`src/rtl/piezo_alarm_seq.sv`:
```
// Priority-based multi-alarm melody sequencer driving a complementary piezo pair.
// Optional feature macro PIEZO_ACK_EN adds an ack input that mutes the playing alarm until its request drops.
module piezo_alarm_seq #(
  parameter int NUM_ALARMS = 3,
  parameter int NOTES = 4,
  parameter int HP_W = 16,
  parameter logic [NUM_ALARMS*NOTES*HP_W-1:0] NOTE_HP = {12{16'd25000}},
  parameter int NOTE_DUR_CYC = 2**23,
  parameter int GAP_CYC = 2**25,
  parameter int FAST_SIM = 0,
  parameter int FAST_SHIFT = 10
) (
  input  logic                  clk,
  input  logic                  rst,
  input  logic [NUM_ALARMS-1:0] alarm_req,
`ifdef PIEZO_ACK_EN
  input  logic                  ack,
`endif
  output logic                  piezo,
  output logic                  piezo_n,
  output logic                  active,
  output logic [(NUM_ALARMS > 1 ? $clog2(NUM_ALARMS) : 1)-1:0] cur_alarm
);

  localparam int AW      = NUM_ALARMS > 1 ? $clog2(NUM_ALARMS) : 1;
  localparam int NW      = NOTES > 1 ? $clog2(NOTES) : 1;
  localparam int ENTRIES = NUM_ALARMS * NOTES;
  localparam int DUR_RAW = (FAST_SIM != 0) ? (NOTE_DUR_CYC >> FAST_SHIFT) : NOTE_DUR_CYC;
  localparam int GAP_RAW = (FAST_SIM != 0) ? (GAP_CYC >> FAST_SHIFT) : GAP_CYC;
  localparam int DUR_N   = DUR_RAW < 1 ? 1 : DUR_RAW;
  localparam int GAP_N   = GAP_RAW < 1 ? 1 : GAP_RAW;
  localparam int DUR_W   = DUR_N > 1 ? $clog2(DUR_N) : 1;
  localparam int GAP_W   = GAP_N > 1 ? $clog2(GAP_N) : 1;

  localparam logic [DUR_W-1:0] DUR_LAST  = DUR_W'(DUR_N - 1);
  localparam logic [DUR_W-1:0] DUR_ONE   = DUR_W'(1);
  localparam logic [GAP_W-1:0] GAP_LAST  = GAP_W'(GAP_N - 1);
  localparam logic [GAP_W-1:0] GAP_ONE   = GAP_W'(1);
  localparam logic [NW-1:0]    NOTE_LAST = NW'(NOTES - 1);
  localparam logic [NW-1:0]    NOTE_ONE  = NW'(1);
  localparam logic [HP_W-1:0]  HP_ONE    = HP_W'(1);

  typedef enum logic [1:0] {IDLE, PLAY, GAP} state_t;

  state_t            state, state_d;
  logic [AW-1:0]     cur_d;
  logic [NW-1:0]     note, note_d;
  logic [DUR_W-1:0]  dur_cnt, dur_d;
  logic [GAP_W-1:0]  gap_cnt, gap_d;
  logic [HP_W-1:0]   hp_cnt, hp_d, hp_cur;
  logic              piezo_d, piezo_n_d;
  logic [NUM_ALARMS-1:0] eligible;
  logic [AW-1:0]     top;
  logic              req_any, gap_done, start;

`ifdef PIEZO_ACK_EN
  logic [NUM_ALARMS-1:0] muted, muted_d;
  logic                  gap_zero, gap_zero_d, ack_hit;
`endif

  // The table is written a0n0 first, so entry 0 occupies the most significant field.
  function automatic logic [HP_W-1:0] hp_of(input logic [AW-1:0] a, input logic [NW-1:0] n);
    int e;
    e = int'(a) * NOTES + int'(n);
    return NOTE_HP[(ENTRIES-1-e)*HP_W +: HP_W];
  endfunction

  function automatic logic [AW-1:0] top_idx(input logic [NUM_ALARMS-1:0] r);
    logic [AW-1:0] idx;
    idx = '0;
    for (int i = 0; i < NUM_ALARMS; i++)
      if (r[i]) idx = AW'(i);
    return idx;
  endfunction

  // NOTE: every variable gets a default at the top of an always_comb so no path leaves it unassigned (no latches).
  always_comb begin
`ifdef PIEZO_ACK_EN
    eligible = alarm_req & ~muted;
    ack_hit  = ack && (state != IDLE);
    gap_done = (gap_cnt == GAP_LAST) || gap_zero;
`else
    eligible = alarm_req;
    gap_done = (gap_cnt == GAP_LAST);
`endif
    req_any = |eligible;
    top     = top_idx(eligible);
    hp_cur  = hp_of(cur_alarm, note);

    state_d = state;
    cur_d   = cur_alarm;
    note_d  = note;
    dur_d   = dur_cnt;
    hp_d    = hp_cnt;
    gap_d   = gap_cnt;
    piezo_d = 1'b0;
    start   = 1'b0;

    case (state)
      IDLE: start = req_any;
      PLAY: begin
        if (req_any && top > cur_alarm) begin
          start = 1'b1;
        end else if (dur_cnt == DUR_LAST) begin
          dur_d = '0;
          hp_d  = '0;
          if (note == NOTE_LAST) begin
            state_d = GAP;
            gap_d   = '0;
            note_d  = '0;
          end else begin
            note_d = note + NOTE_ONE;
          end
        end else begin
          dur_d = dur_cnt + DUR_ONE;
          if (hp_cur != '0) begin
            if (hp_cnt == hp_cur - HP_ONE) begin
              hp_d    = '0;
              piezo_d = ~piezo;
            end else begin
              hp_d    = hp_cnt + HP_ONE;
              piezo_d = piezo;
            end
          end
        end
      end
      GAP: begin
        if (req_any && (top > cur_alarm || gap_done)) begin
          start = 1'b1;
        end else if (gap_done) begin
          state_d = IDLE;
          gap_d   = '0;
        end else begin
          gap_d = gap_cnt + GAP_ONE;
        end
      end
      default: state_d = IDLE;
    endcase

    if (start) begin
      state_d = PLAY;
      cur_d   = top;
      note_d  = '0;
      dur_d   = '0;
      hp_d    = '0;
      gap_d   = '0;
      piezo_d = 1'b0;
    end

`ifdef PIEZO_ACK_EN
    muted_d    = muted & alarm_req;
    gap_zero_d = (state_d == GAP) && gap_zero;
    if (ack_hit) begin
      muted_d[cur_alarm] = 1'b1;
      if (!start) begin
        state_d    = GAP;
        gap_d      = '0;
        gap_zero_d = 1'b1;
        note_d     = '0;
        dur_d      = '0;
        hp_d       = '0;
        piezo_d    = 1'b0;
      end
    end
`endif

    // Complement is driven only while a tone sounds, so the transducer never sees DC.
    piezo_n_d = (state_d == PLAY) && (hp_of(cur_d, note_d) != '0) && !piezo_d;
  end

  // NOTE: sequential state uses non-blocking assignments so every register samples pre-edge values.
  always_ff @(posedge clk or posedge rst) begin
    if (rst) begin
      state     <= IDLE;
      cur_alarm <= '0;
      note      <= '0;
      dur_cnt   <= '0;
      hp_cnt    <= '0;
      gap_cnt   <= '0;
      piezo     <= 1'b0;
      piezo_n   <= 1'b0;
`ifdef PIEZO_ACK_EN
      muted     <= '0;
      gap_zero  <= 1'b0;
`endif
    end else begin
      state     <= state_d;
      cur_alarm <= cur_d;
      note      <= note_d;
      dur_cnt   <= dur_d;
      hp_cnt    <= hp_d;
      gap_cnt   <= gap_d;
      piezo     <= piezo_d;
      piezo_n   <= piezo_n_d;
`ifdef PIEZO_ACK_EN
      muted     <= muted_d;
      gap_zero  <= gap_zero_d;
`endif
    end
  end

  assign active = (state != IDLE);

endmodule

```
`config.mk`:
```
export PLATFORM = ihp-sg13g2
export DESIGN_NAME = piezo_alarm_seq
export DESIGN_NICKNAME = d
export VERILOG_FILES = /design/src/rtl/piezo_alarm_seq.sv
export SDC_FILE = /design/constraint.sdc
export NUM_CORES = 1
export LEC_CHECK = 0
export BUFFER_PORTS_ARGS = -buffer_cell sg13g2_buf_2
export CORE_UTILIZATION = 61
export DETAILED_ROUTE_END_ITERATION = 6
export PLACE_DENSITY = 0.88
export SYNTH_ARGS = -nofsm -noshare
export SYNTH_HDL_FRONTEND = slang
export SYNTH_SLANG_ARGS = --single-unit
```
`constraint.sdc`:
```
create_clock -name clk -period 4.1 [get_ports clk]
set_input_delay 0.41 -clock clk [delete_from_list [all_inputs] [get_ports clk]]
set_output_delay 0.41 -clock clk [all_outputs]
set_load 0.03 [all_outputs]
```
==> flow_summary.yaml, run 1 <==
timing:
  finalSetupViolations: 0
  layout_worst_path_cycle_share_pct: 59.1
  layout_min_cycle_time_ns: 2.42
  grt_setup_unrepaired: "false"
  drv_fanout: 1
  worst-slew-pin-transition_ns: 0.352
  timing.setup.tns_ns: 0
  final-max-slew-violation-count: 0
  hold_ws_ns: 0.274
  fmax_mhz: 413
  timing.slew.headroom_pct: 86.0
  skew_ns: 0.00515
  report.final.hold_viol_count: 0
die:
  io_pins: 10
  die_width_um: 146
  overall_die_area_um2: 21300
  num_rows: 28
  starting_density_of_the_core_pct: 64.2
  tap-cell-count: 0
  core_um2: 11700
  die_height_um: 146
grt:
  grt_first_pass_wirelength_um: 20600
  grt_use_total_pct: 8.30
  pin_count_of_the_biggest_net_entering_global_routing: 17
  number_of_global_route_vias_before_repair: 3487
  grt_overflow: 0
  initial_antenna_violation_count: 0
placement:
  globalplace.congestion: 0.450
  hpwl_reported_at_the_end_of_detailed_placement_um: 9000
  portBuffers: 9
yosys:
  yosys-mux-area-fraction_pct: 1.21
  synthesis.nets: 485
  synth_sequential_area_ratio_pct: 47.0
  yosys.area_share.simple_pct: 26.6
  parity_gate_share_of_the_synthesized_area_counting_xor_and_xnor_cells_pct: 5.81
  synth.lib_cells_used.distinct: 29
  yosys_register_bits: 72
  fraction_of_the_mapped_netlist_area_in_compound_gates_pct: 12.7
  netlist_instances: 480
  largest_family_of_logic_cells_by_synthesized_area: "simple AND/OR/NAND/NOR gates"
  yosysWarningCount: 1
  avgSynthCellArea_um2: 15.6
  syn_area_um2: 7500
clocking:
  cts_root_buffer_type: "buf_4"
  clock_sinks: 72
  clk_path_buf_depth: 2
  cts_inserted_buffers: 17
  cts-hold-fix-buffers: 0
  post_cts_resized: 0
  insertion_delay_ns: 0.34
  h-tree-depth: 4
  path_clk_slew_ns: 0.03
  cts_tree: "done"
  number_of_setup_buffers_added_after_cts: 0
critical_path:
  required_ns: 4.32
  start_kind: "flip-flop"
  crit_path_start: "dur_cnt[0]"
  cp.arrival_ns: 2.65
  reg2reg_from: "dur_cnt[0]"
  setup.worst_path.class: "flip-flop to flip-flop"
  critical_path.endpoint_type: "flip-flop"
  cp_max_fanout: 8
finish:
  register_area_um2: 3530
  drive_gt1_share_pct: 5.44
  multi_input_comb_area_um2: 3470
  layout_commonest_cell: "dfrbpq_1"
  final_cell_mix: "dfrbpq_1, nor2_1, o21ai_1"
  antenna_cells: 0
  area_delta_synth_final_pct: 5.56
  nets: 514
  final_layout_fill_cell_count: 560
power_and_ir_drop:
  vdd.ir_drop.worst_mv: 1.89
  p_per_area_nw_per_um2: 221
  p_leak_nw: 274
  report.power.total_mw: 1.75
route:
  detail_route.wl_per_cell_um: 23.6
  drcViolationCount: 0
  detailedRoute.firstIterationViolations: 405
  postRouteAntennaNets: 0
  post_drt_via_cell_ratio: 6.90
  dr_total_vias: 3555
  drt_wl_total_um: 12100
  iteration_count_of_the_initial_detailed_routing_pass: 5
job:
  cap_violations: 0
min_path:
  hold_class: "input pin to flip-flop"
  timing.hold.worst.start: "alarm_req[2]"
run_status:
  violations_in_the_final_reports: "max-fanout violations"
  status: "finished, violations left"
[worst paths after layout]
path                                endpoint  slack, ns  cells past startpoint
worst max register to register    gap_cnt[2]       1.68                      8
worst min register to register    dur_cnt[6]       0.32                      2
worst min-delay path            cur_alarm[1]       0.27                      3
min in group asynchronous         dur_cnt[9]       0.38                      2
max in group asynchronous          hp_cnt[0]       2.96                      5
worst max-delay path              gap_cnt[2]       1.68                      8
[Yosys cell counts]
cell type   n  area (um^2)
nand3_1    25          227
and4_1      5         72.6
nand2_1    35          254
a21o_1     30          381
or2_1       3         27.2
nor4_1     22          240
inv_1      30          163
buf_2       8         72.6
a21oi_1    10         90.7
xnor2_1    27          392
a22oi_1     6         65.1
buf_8       3         70.8
a221oi_1    1         14.5
dfrbpq_1   72         3530
o21ai_1    44          399
nor4_2      2         43.5
buf_1      15          109
mux2_1      5         90.7
nor2b_1     1         9.07
nand3b_1    2         25.4
xor2_1      3         43.5
nor2_1     54          392
nor3_1     30          272
and3_1      6         76.2
nand4_1    13          142
and2_1     11         99.8
nand2b_1    7         63.5
or3_1       4         50.8
buf_4       6         87.1
[per-stage QoR]
step                instance area (um^2)  util (%)  worst slack, ns  cells
CTS                                 7920      67.8             1.73    515
floorplan                           7500         -             2.23    480
global route                        7920      67.8             1.46    515
global placement                    7480      64.0             1.83    490
finish                              7920      67.8             1.68    515
detailed placement                  7480      64.0             1.76    490
[critical path: stages, from the launching register on]
cell and delay [ns]:
dfrbpq_1 0.23, nand4_1 0.28, nor4_2 0.38, nand3_1 0.39, o21ai_1 0.35, buf_1 0.23
buf_1 0.22, o21ai_1 0.10, a21o_1 0.13
[per-layer routing]
metal,wire length [um],GRT usage [%],part of all wire [%]
Metal2,6550,22.9,54
Metal3,4930,11.6,41
Metal4,661,0.0866,5.4
Metal5,0,0,0
[power by group]
part	switching, mW	internal (mW)
Clock	0.193	0.300
Combinational	0.156	0.0688
Sequential	0.0273	1.00
[state kept, by name, indices dropped and copies added, names as in the netlist]
signal     flops
state          2
hp_cnt        16
piezo_n        1
piezo          1
note           2
cur_alarm      2
dur_cnt       23
gap_cnt       25
[layout make-up]
type | instances | share of cell area (%)
flip-flops and latches | 72 | 44.5
multi-input cells | 346 | 43.8
clock buffers | 17 | 4.95
repair buffers | 42 | 4.06
inverters | 30 | 2.06
clock inverters | 8 | 0.550
[kinds of logic (layout without fill, tap and decap cells)]
family | after synthesis | after routing
flops | 72 | 72
buf+inv | 62 | 97
simple gates | 220 | 220
xor+xnor | 30 | 30
mux | 5 | 5
compound gates | 91 | 91
No activity file was read; power rests on OpenSTA's default activity.
==> inputs of run 2 (changes only) <==
--- a/config.mk
+++ b/config.mk
@@ -6,9 +6,9 @@
 export NUM_CORES = 1
 export LEC_CHECK = 0
 export BUFFER_PORTS_ARGS = -buffer_cell sg13g2_buf_2
-export CORE_UTILIZATION = 61
+export CORE_UTILIZATION = 56
 export DETAILED_ROUTE_END_ITERATION = 6
-export PLACE_DENSITY = 0.88
+export PLACE_DENSITY = 0.85
 export SYNTH_ARGS = -nofsm -noshare
 export SYNTH_HDL_FRONTEND = slang
 export SYNTH_SLANG_ARGS = --single-unit
==> constraint.sdc (replaced) <==
create_clock -name clk -period 2.2 [get_ports clk]
set_input_delay 0.22 -clock clk [delete_from_list [all_inputs] [get_ports clk]]
set_output_delay 0.22 -clock clk [all_outputs]
set_load 0.03 [all_outputs]
==> run 2 against run 1 <==
  * Non-clock buffer count increased by 6
  * Global-route usage decreased by 0.80 points
  * Combinational power increased by 83%
  * Worst hold slack got worse by 0.19 ns
  * The flow still finishes with violations (max-fanout violations)
  * Core utilization decreased by 6.8 points
  * Via count decreased by 2.6%
  * Cell area increased by 0.62%
  * First-iteration DRC count decreased by 30%
  * Routed wire length decreased by 3.3%
==> flow_summary.yaml, run 2 (synthesis gave the netlist of run 1 again) <==
route:
  detail_route.wl_per_cell_um: 22.5
  dr_total_vias: 3463
  iteration_count_of_the_initial_detailed_routing_pass: 4
  detailedRoute.firstIterationViolations: 283
  drcViolationCount: 0
  postRouteAntennaNets: 0
  drt_wl_total_um: 11700
  post_drt_via_cell_ratio: 6.65
finish:
  nets: 520
  antenna_cells: 0
  layout_commonest_cell: "dfrbpq_1"
  finish.cell_count_without_fillers: 521
  final_cell_mix: "dfrbpq_1, nor2_1, o21ai_1"
  largest_reg_flops: 25
  area_delta_synth_final_pct: 6.22
  drive_gt1_share_pct: 5.95
  largest_registers: "gap_cnt (25), dur_cnt (23), hp_cnt (16)"
  regMostFlops: "gap_cnt"
  final_layout_fill_cell_count: 680
grt:
  grt_overflow: 0
  grt_use_total_pct: 7.50
  initial_antenna_violation_count: 0
  number_of_global_route_vias_before_repair: 3329
  grt_first_pass_wirelength_um: 19700
  pin_count_of_the_biggest_net_entering_global_routing: 17
die:
  tap-cell-count: 0
  io_pins: 10
  core_um2: 13100
  num_rows: 30
  die_width_um: 151
  die_height_um: 151
  starting_density_of_the_core_pct: 57.4
  overall_die_area_um2: 22700
placement:
  placedCellCount: 496
  hpwl_reported_at_the_end_of_detailed_placement_um: 8760
  globalplace.congestion: 0.459
  portBuffers: 9
critical_path:
  cp.buffers_inverters: 2
  critical_path.max_stage_delay_ns: 0.31
  crit_path_cell_trace: "nand4_1, nor4_1, a221oi_1, buf_1, buf_1, nor4_1, xnor2_1, nor2_1"
  critical_path.endpoint_type: "flip-flop"
  cp.arrival_ns: 2.06
  reg2reg_setup_slack_ns: 0.36
  cpMaxStageDelayCell: "nor4_1"
  setup.worst_path.class: "flip-flop to flip-flop"
  cp_max_fanout: 8
  required_ns: 2.42
  worst_path_dominant_cell_family: "simple AND/OR/NAND/NOR gates"
  start_kind: "flip-flop"
clocking:
  cts_tree: "done"
  post_cts_resized: 0
  number_of_setup_buffers_added_after_cts: 0
  path_clk_slew_ns: 0.03
  clock_sinks: 72
  h-tree-depth: 4
  cts-hold-fix-buffers: 0
  cts_inserted_buffers: 17
  insertion_delay_ns: 0.34
  clk_path_buf_depth: 2
  cts_root_buffer_type: "buf_4"
power_and_ir_drop:
  p_per_area_nw_per_um2: 407
  flop_pwr_share_pct: 59.1
  p_leak_nw: 352
  power_switching_share_pct: 21.0
  vdd.ir_drop.worst_mv: 3.84
  switchingPower_mw: 0.682
  share_comb_of_total_power_pct: 12.7
  clkPwrFrac_pct: 28.2
  cellInternalPower_mw: 2.56
timing:
  finalSetupViolations: 0
  skew_ns: 0.00911
  drv_fanout: 1
  grt_setup_unrepaired: "false"
  layout_min_cycle_time_ns: 1.84
  hold_ws_ns: 0.0792
  final-max-slew-violation-count: 0
  fmax_mhz: 543
  worst-slew-pin-transition_ns: 0.360
  layout_worst_path_cycle_share_pct: 83.7
  report.final.hold_viol_count: 0
  timing.slew.headroom_pct: 85.6
  timing.setup.tns_ns: 0
min_path:
  hold_class: "input pin to flip-flop"
run_status:
  status: "finished, violations left"
  violations_in_the_final_reports: "max-fanout violations"
job:
  cap_violations: 0
## run 2: cell count changes in the layout (fill, tap and decap cells not counted)
cell | previous run | this run
buf_1 | 33 | 36
buf_2 | 9 | 12
## run 2: path summary, 6_finish.rpt
path	startpoint	to	depth (start not counted)
setup / recovery	gap_cnt[0]	dur_cnt[12]	8
hold / removal	alarm_req[2]	cur_alarm[1]	3
setup reg to reg	gap_cnt[0]	dur_cnt[12]	8
hold reg to reg	dur_cnt[10]	dur_cnt[10]	2
max in group asynchronous	rst	hp_cnt[14]	4
min in group asynchronous	rst	gap_cnt[12]	2
## run 2: per-stage QoR
step | utilization, % | instance area [um^2] | power [mW] | setup slack (ns)
2_1_floorplan | - | 7500 | 2.28 | 0.518
3_3_place_gp | 57.7 | 7530 | 2.33 | 0.424
3_5_place_dp | 57.7 | 7530 | 2.35 | 0.377
4_1_cts | 61.0 | 7970 | 3.26 | 0.357
5_1_grt | 61.0 | 7970 | 3.38 | 0.0873
6_report | 61.0 | 7970 | 3.25 | 0.358
## run 2: tightest hold or removal path, cell delays in order
cell	delay, ns
buf_2	0.07
nand2_1	0.04
o21ai_1	0.04
## run 2: area by class of cell
cell class	instances	area [um^2]	share of cell area [%]
Sequential cell	72	3530	44.3
Multi-Input combinational cell	346	3470	43.6
Clock buffer	17	392	4.92
Timing Repair Buffer	48	370	4.65
Inverter	30	163	2.05
Clock inverter	8	43.5	0.547
## run 2: metal layers
layer	global-route usage (%)	wire, um	vias up
Metal1	-	-	1796
Metal2	20.4	6500	1552
Metal3	10.5	4590	115
Metal4	0.224	639	0
Metal5	0	0	-
## run 2: power by group through the flow
stage          Sequential (mW)  Clock [mW]  Combinational [mW]
4_1_cts                   1.92       0.931               0.412
2_1_floorplan             1.95           0               0.328
3_3_place_gp              1.94           0               0.396
3_5_place_dp              1.94           0               0.410
6_report                  1.92       0.915               0.412
5_1_grt                   1.93       0.994               0.460
==> inputs of run 3 (changes only) <==
==> constraint.sdc (replaced) <==
create_clock -name clk -period 1.5 [get_ports clk]
set_input_delay 0.15 -clock clk [delete_from_list [all_inputs] [get_ports clk]]
set_output_delay 0.15 -clock clk [all_outputs]
set_load 0.03 [all_outputs]
==> run 3 against run 2 <==
  * The flow finishes with violations (max-fanout violations, negative setup slack)
  * Flip-flop and latch count stayed put
  * Global-route usage is 0.55 points higher
  * Core utilization is 6.5 points higher
==> flow_summary.yaml, run 3 (synthesis gave the netlist of run 1 again) <==
placement:
  hpwl_reported_at_the_end_of_detailed_placement_um: 9460
  globalplace.congestion: 0.460
  portBuffers: 9
  pre_cts_slack_ns: -0.0969
  placedCellCount: 531
run_status:
  violations_in_the_final_reports: "max-fanout violations, negative setup slack"
  status: "finished, violations left"
grt:
  grt_overflow: 0
  pin_count_of_the_biggest_net_entering_global_routing: 17
  grt_use_total_pct: 8.05
  number_of_global_route_vias_before_repair: 3493
  initial_antenna_violation_count: 0
  grt_first_pass_wirelength_um: 21100
timing:
  drv_fanout: 1
  final-max-slew-violation-count: 0
  skew_ns: 0.00917
  post-route-worst-setup-slack_ns: -0.0327
  report.final.hold_viol_count: 0
  layout_worst_path_cycle_share_pct: 102
  layout_min_cycle_time_ns: 1.53
  worst-slew-pin-transition_ns: 0.297
  fmax_mhz: 652
  timing.slew.headroom_pct: 88.1
  grt_setup_unrepaired: "true"
  finalSetupViolations: 16
critical_path:
  cp.arrival_ns: 1.75
  reg2reg_setup_slack_ns: -0.03
  reg2reg_from: "gap_cnt[23]"
  required_ns: 1.72
  cp_max_fanout: 8
  start_kind: "flip-flop"
  crit-reg2reg-capture: "gap_cnt[23]"
  critical_path.endpoint_type: "flip-flop"
  rr_worst_depth: 9
  setup.worst_path.class: "flip-flop to flip-flop"
finish:
  register_area_um2: 3540
  final_layout_fill_cell_count: 581
  layout_commonest_cell: "dfrbpq_1"
  largest_reg_flops: 25
  drive_gt1_share_pct: 15.3
  regMostFlops: "gap_cnt"
  area_delta_synth_final_pct: 17.6
  largest_registers: "gap_cnt (25), dur_cnt (23), hp_cnt (16)"
  antenna_cells: 0
  final_cell_mix: "dfrbpq_1, buf_1, nor2_1"
  finish.cell_count_without_fillers: 575
  nets: 574
  multi_input_comb_area_um2: 3630
min_path:
  hold-path-endpoint: "cur_alarm[0]"
  timing.hold.worst.start: "alarm_req[1]"
  hold_class: "input pin to flip-flop"
  timing.hold.worst_path_depth: 3
die:
  starting_density_of_the_core_pct: 57.4
  overall_die_area_um2: 22700
  die_height_um: 151
  die_width_um: 151
  tap-cell-count: 0
  num_rows: 30
  io_pins: 10
  core_um2: 13100
clocking:
  clock_sinks: 72
  cts_tree: "done"
  cts_inserted_buffers: 17
  h-tree-depth: 4
  insertion_delay_ns: 0.34
  cts_root_buffer_type: "buf_4"
  path_clk_slew_ns: 0.03
  clk_path_buf_depth: 2
route:
  detail_route.wl_per_cell_um: 23.5
  dr_total_vias: 3847
  drt_wl_total_um: 13500
  iteration_count_of_the_initial_detailed_routing_pass: 4
  drcViolationCount: 0
  detailedRoute.firstIterationViolations: 375
  postRouteAntennaNets: 0
  post_drt_via_cell_ratio: 6.69
power_and_ir_drop:
  p_per_area_nw_per_um2: 566
  vdd.ir_drop.worst_mv: 8.53
  switchingPower_mw: 1.08
  cellInternalPower_mw: 3.91
  p_leak_nw: 323
  share_comb_of_total_power_pct: 16.9
  flop_pwr_share_pct: 56.0
  clkPwrFrac_pct: 27.0
  power_switching_share_pct: 21.6
job:
  cap_violations: 0
-- run 3: cell types whose count changed in the layout (fill, tap and decap cells not counted), sizes merged --
cell / previous run / this run
buf: 65 / 118
dlygate4sd3: 0 / 1
-- run 3: per-layer routing --
layer	up-vias	part of all wire, %	wire length [um]	track usage (%)
Metal1	1899	-	-	-
Metal2	1771	57	7690	23.3
Metal3	174	36	4810	10.2
Metal4	3	7.2	976	0.245
Metal5	-	0.13	17	0
-- run 3: worst max-delay path by stage --
| stage | endpoint | start |
|---|---|---|
| after floorplan | gap_cnt[1] | dur_cnt[1] |
| after global placement | dur_cnt[18] | gap_cnt[19] |
| after detailed placement | dur_cnt[6] | gap_cnt[19] |
| after CTS | dur_cnt[9] | gap_cnt[12] |
| after global routing | gap_cnt[14] | dur_cnt[0] |
| final | gap_cnt[23] | gap_cnt[23] |
-- run 3: what timing repair did --
item,CTS,global route
hold endpoints to repair,1,0
setup buffers,2,17
pin swaps,5,41
setup endpoints to repair,45,67
hold buffers,1,0
gates resized for setup,6,46
-- run 3: area by class of cell --
cell class / count / share of cell area (%)
Clock buffer: 17 / 4.44
Clock inverter: 8 / 0.494
Inverter: 30 / 1.87
Multi-Input combinational cell: 346 / 41.2
Sequential cell: 72 / 40.2
Timing Repair Buffer: 102 / 11.8
-- run 3: power by group through the flow --
| stage | Clock, mW | Sequential, mW | Combinational (mW) |
|---|---|---|---|
| final | 1.35 | 2.80 | 0.845 |
| after global routing | 1.45 | 2.80 | 0.925 |
| after CTS | 1.36 | 2.79 | 0.769 |
| after detailed placement | 0 | 2.82 | 0.759 |
| after global placement | 0 | 2.81 | 0.736 |
| after floorplan | 0 | 2.85 | 0.482 |
-- run 3: critical path, cell delays in order (launching register included) --
cell and delay, ns:
dfrbpq_2 0.19, nand4_1 0.12, buf_4 0.11, nor4_2 0.19, a21oi_1 0.11, o21ai_1 0.19
buf_1 0.17, buf_2 0.14, o21ai_1 0.09, a21o_1 0.11
-- run 3: stage by stage --
stage	power, mW	utilization [%]	instance area, um^2	hold WS, ns	setup TNS (ns)
floorplan	3.34	-	7500	0.246	0
global placement	3.55	60.6	7910	0.309	0
detailed placement	3.58	60.6	7910	0.316	-1.46
CTS	4.92	64.4	8420	0.0191	0
global route	5.18	67.5	8820	0.0380	-3.42
finish	4.99	67.5	8820	0.0331	-0.261
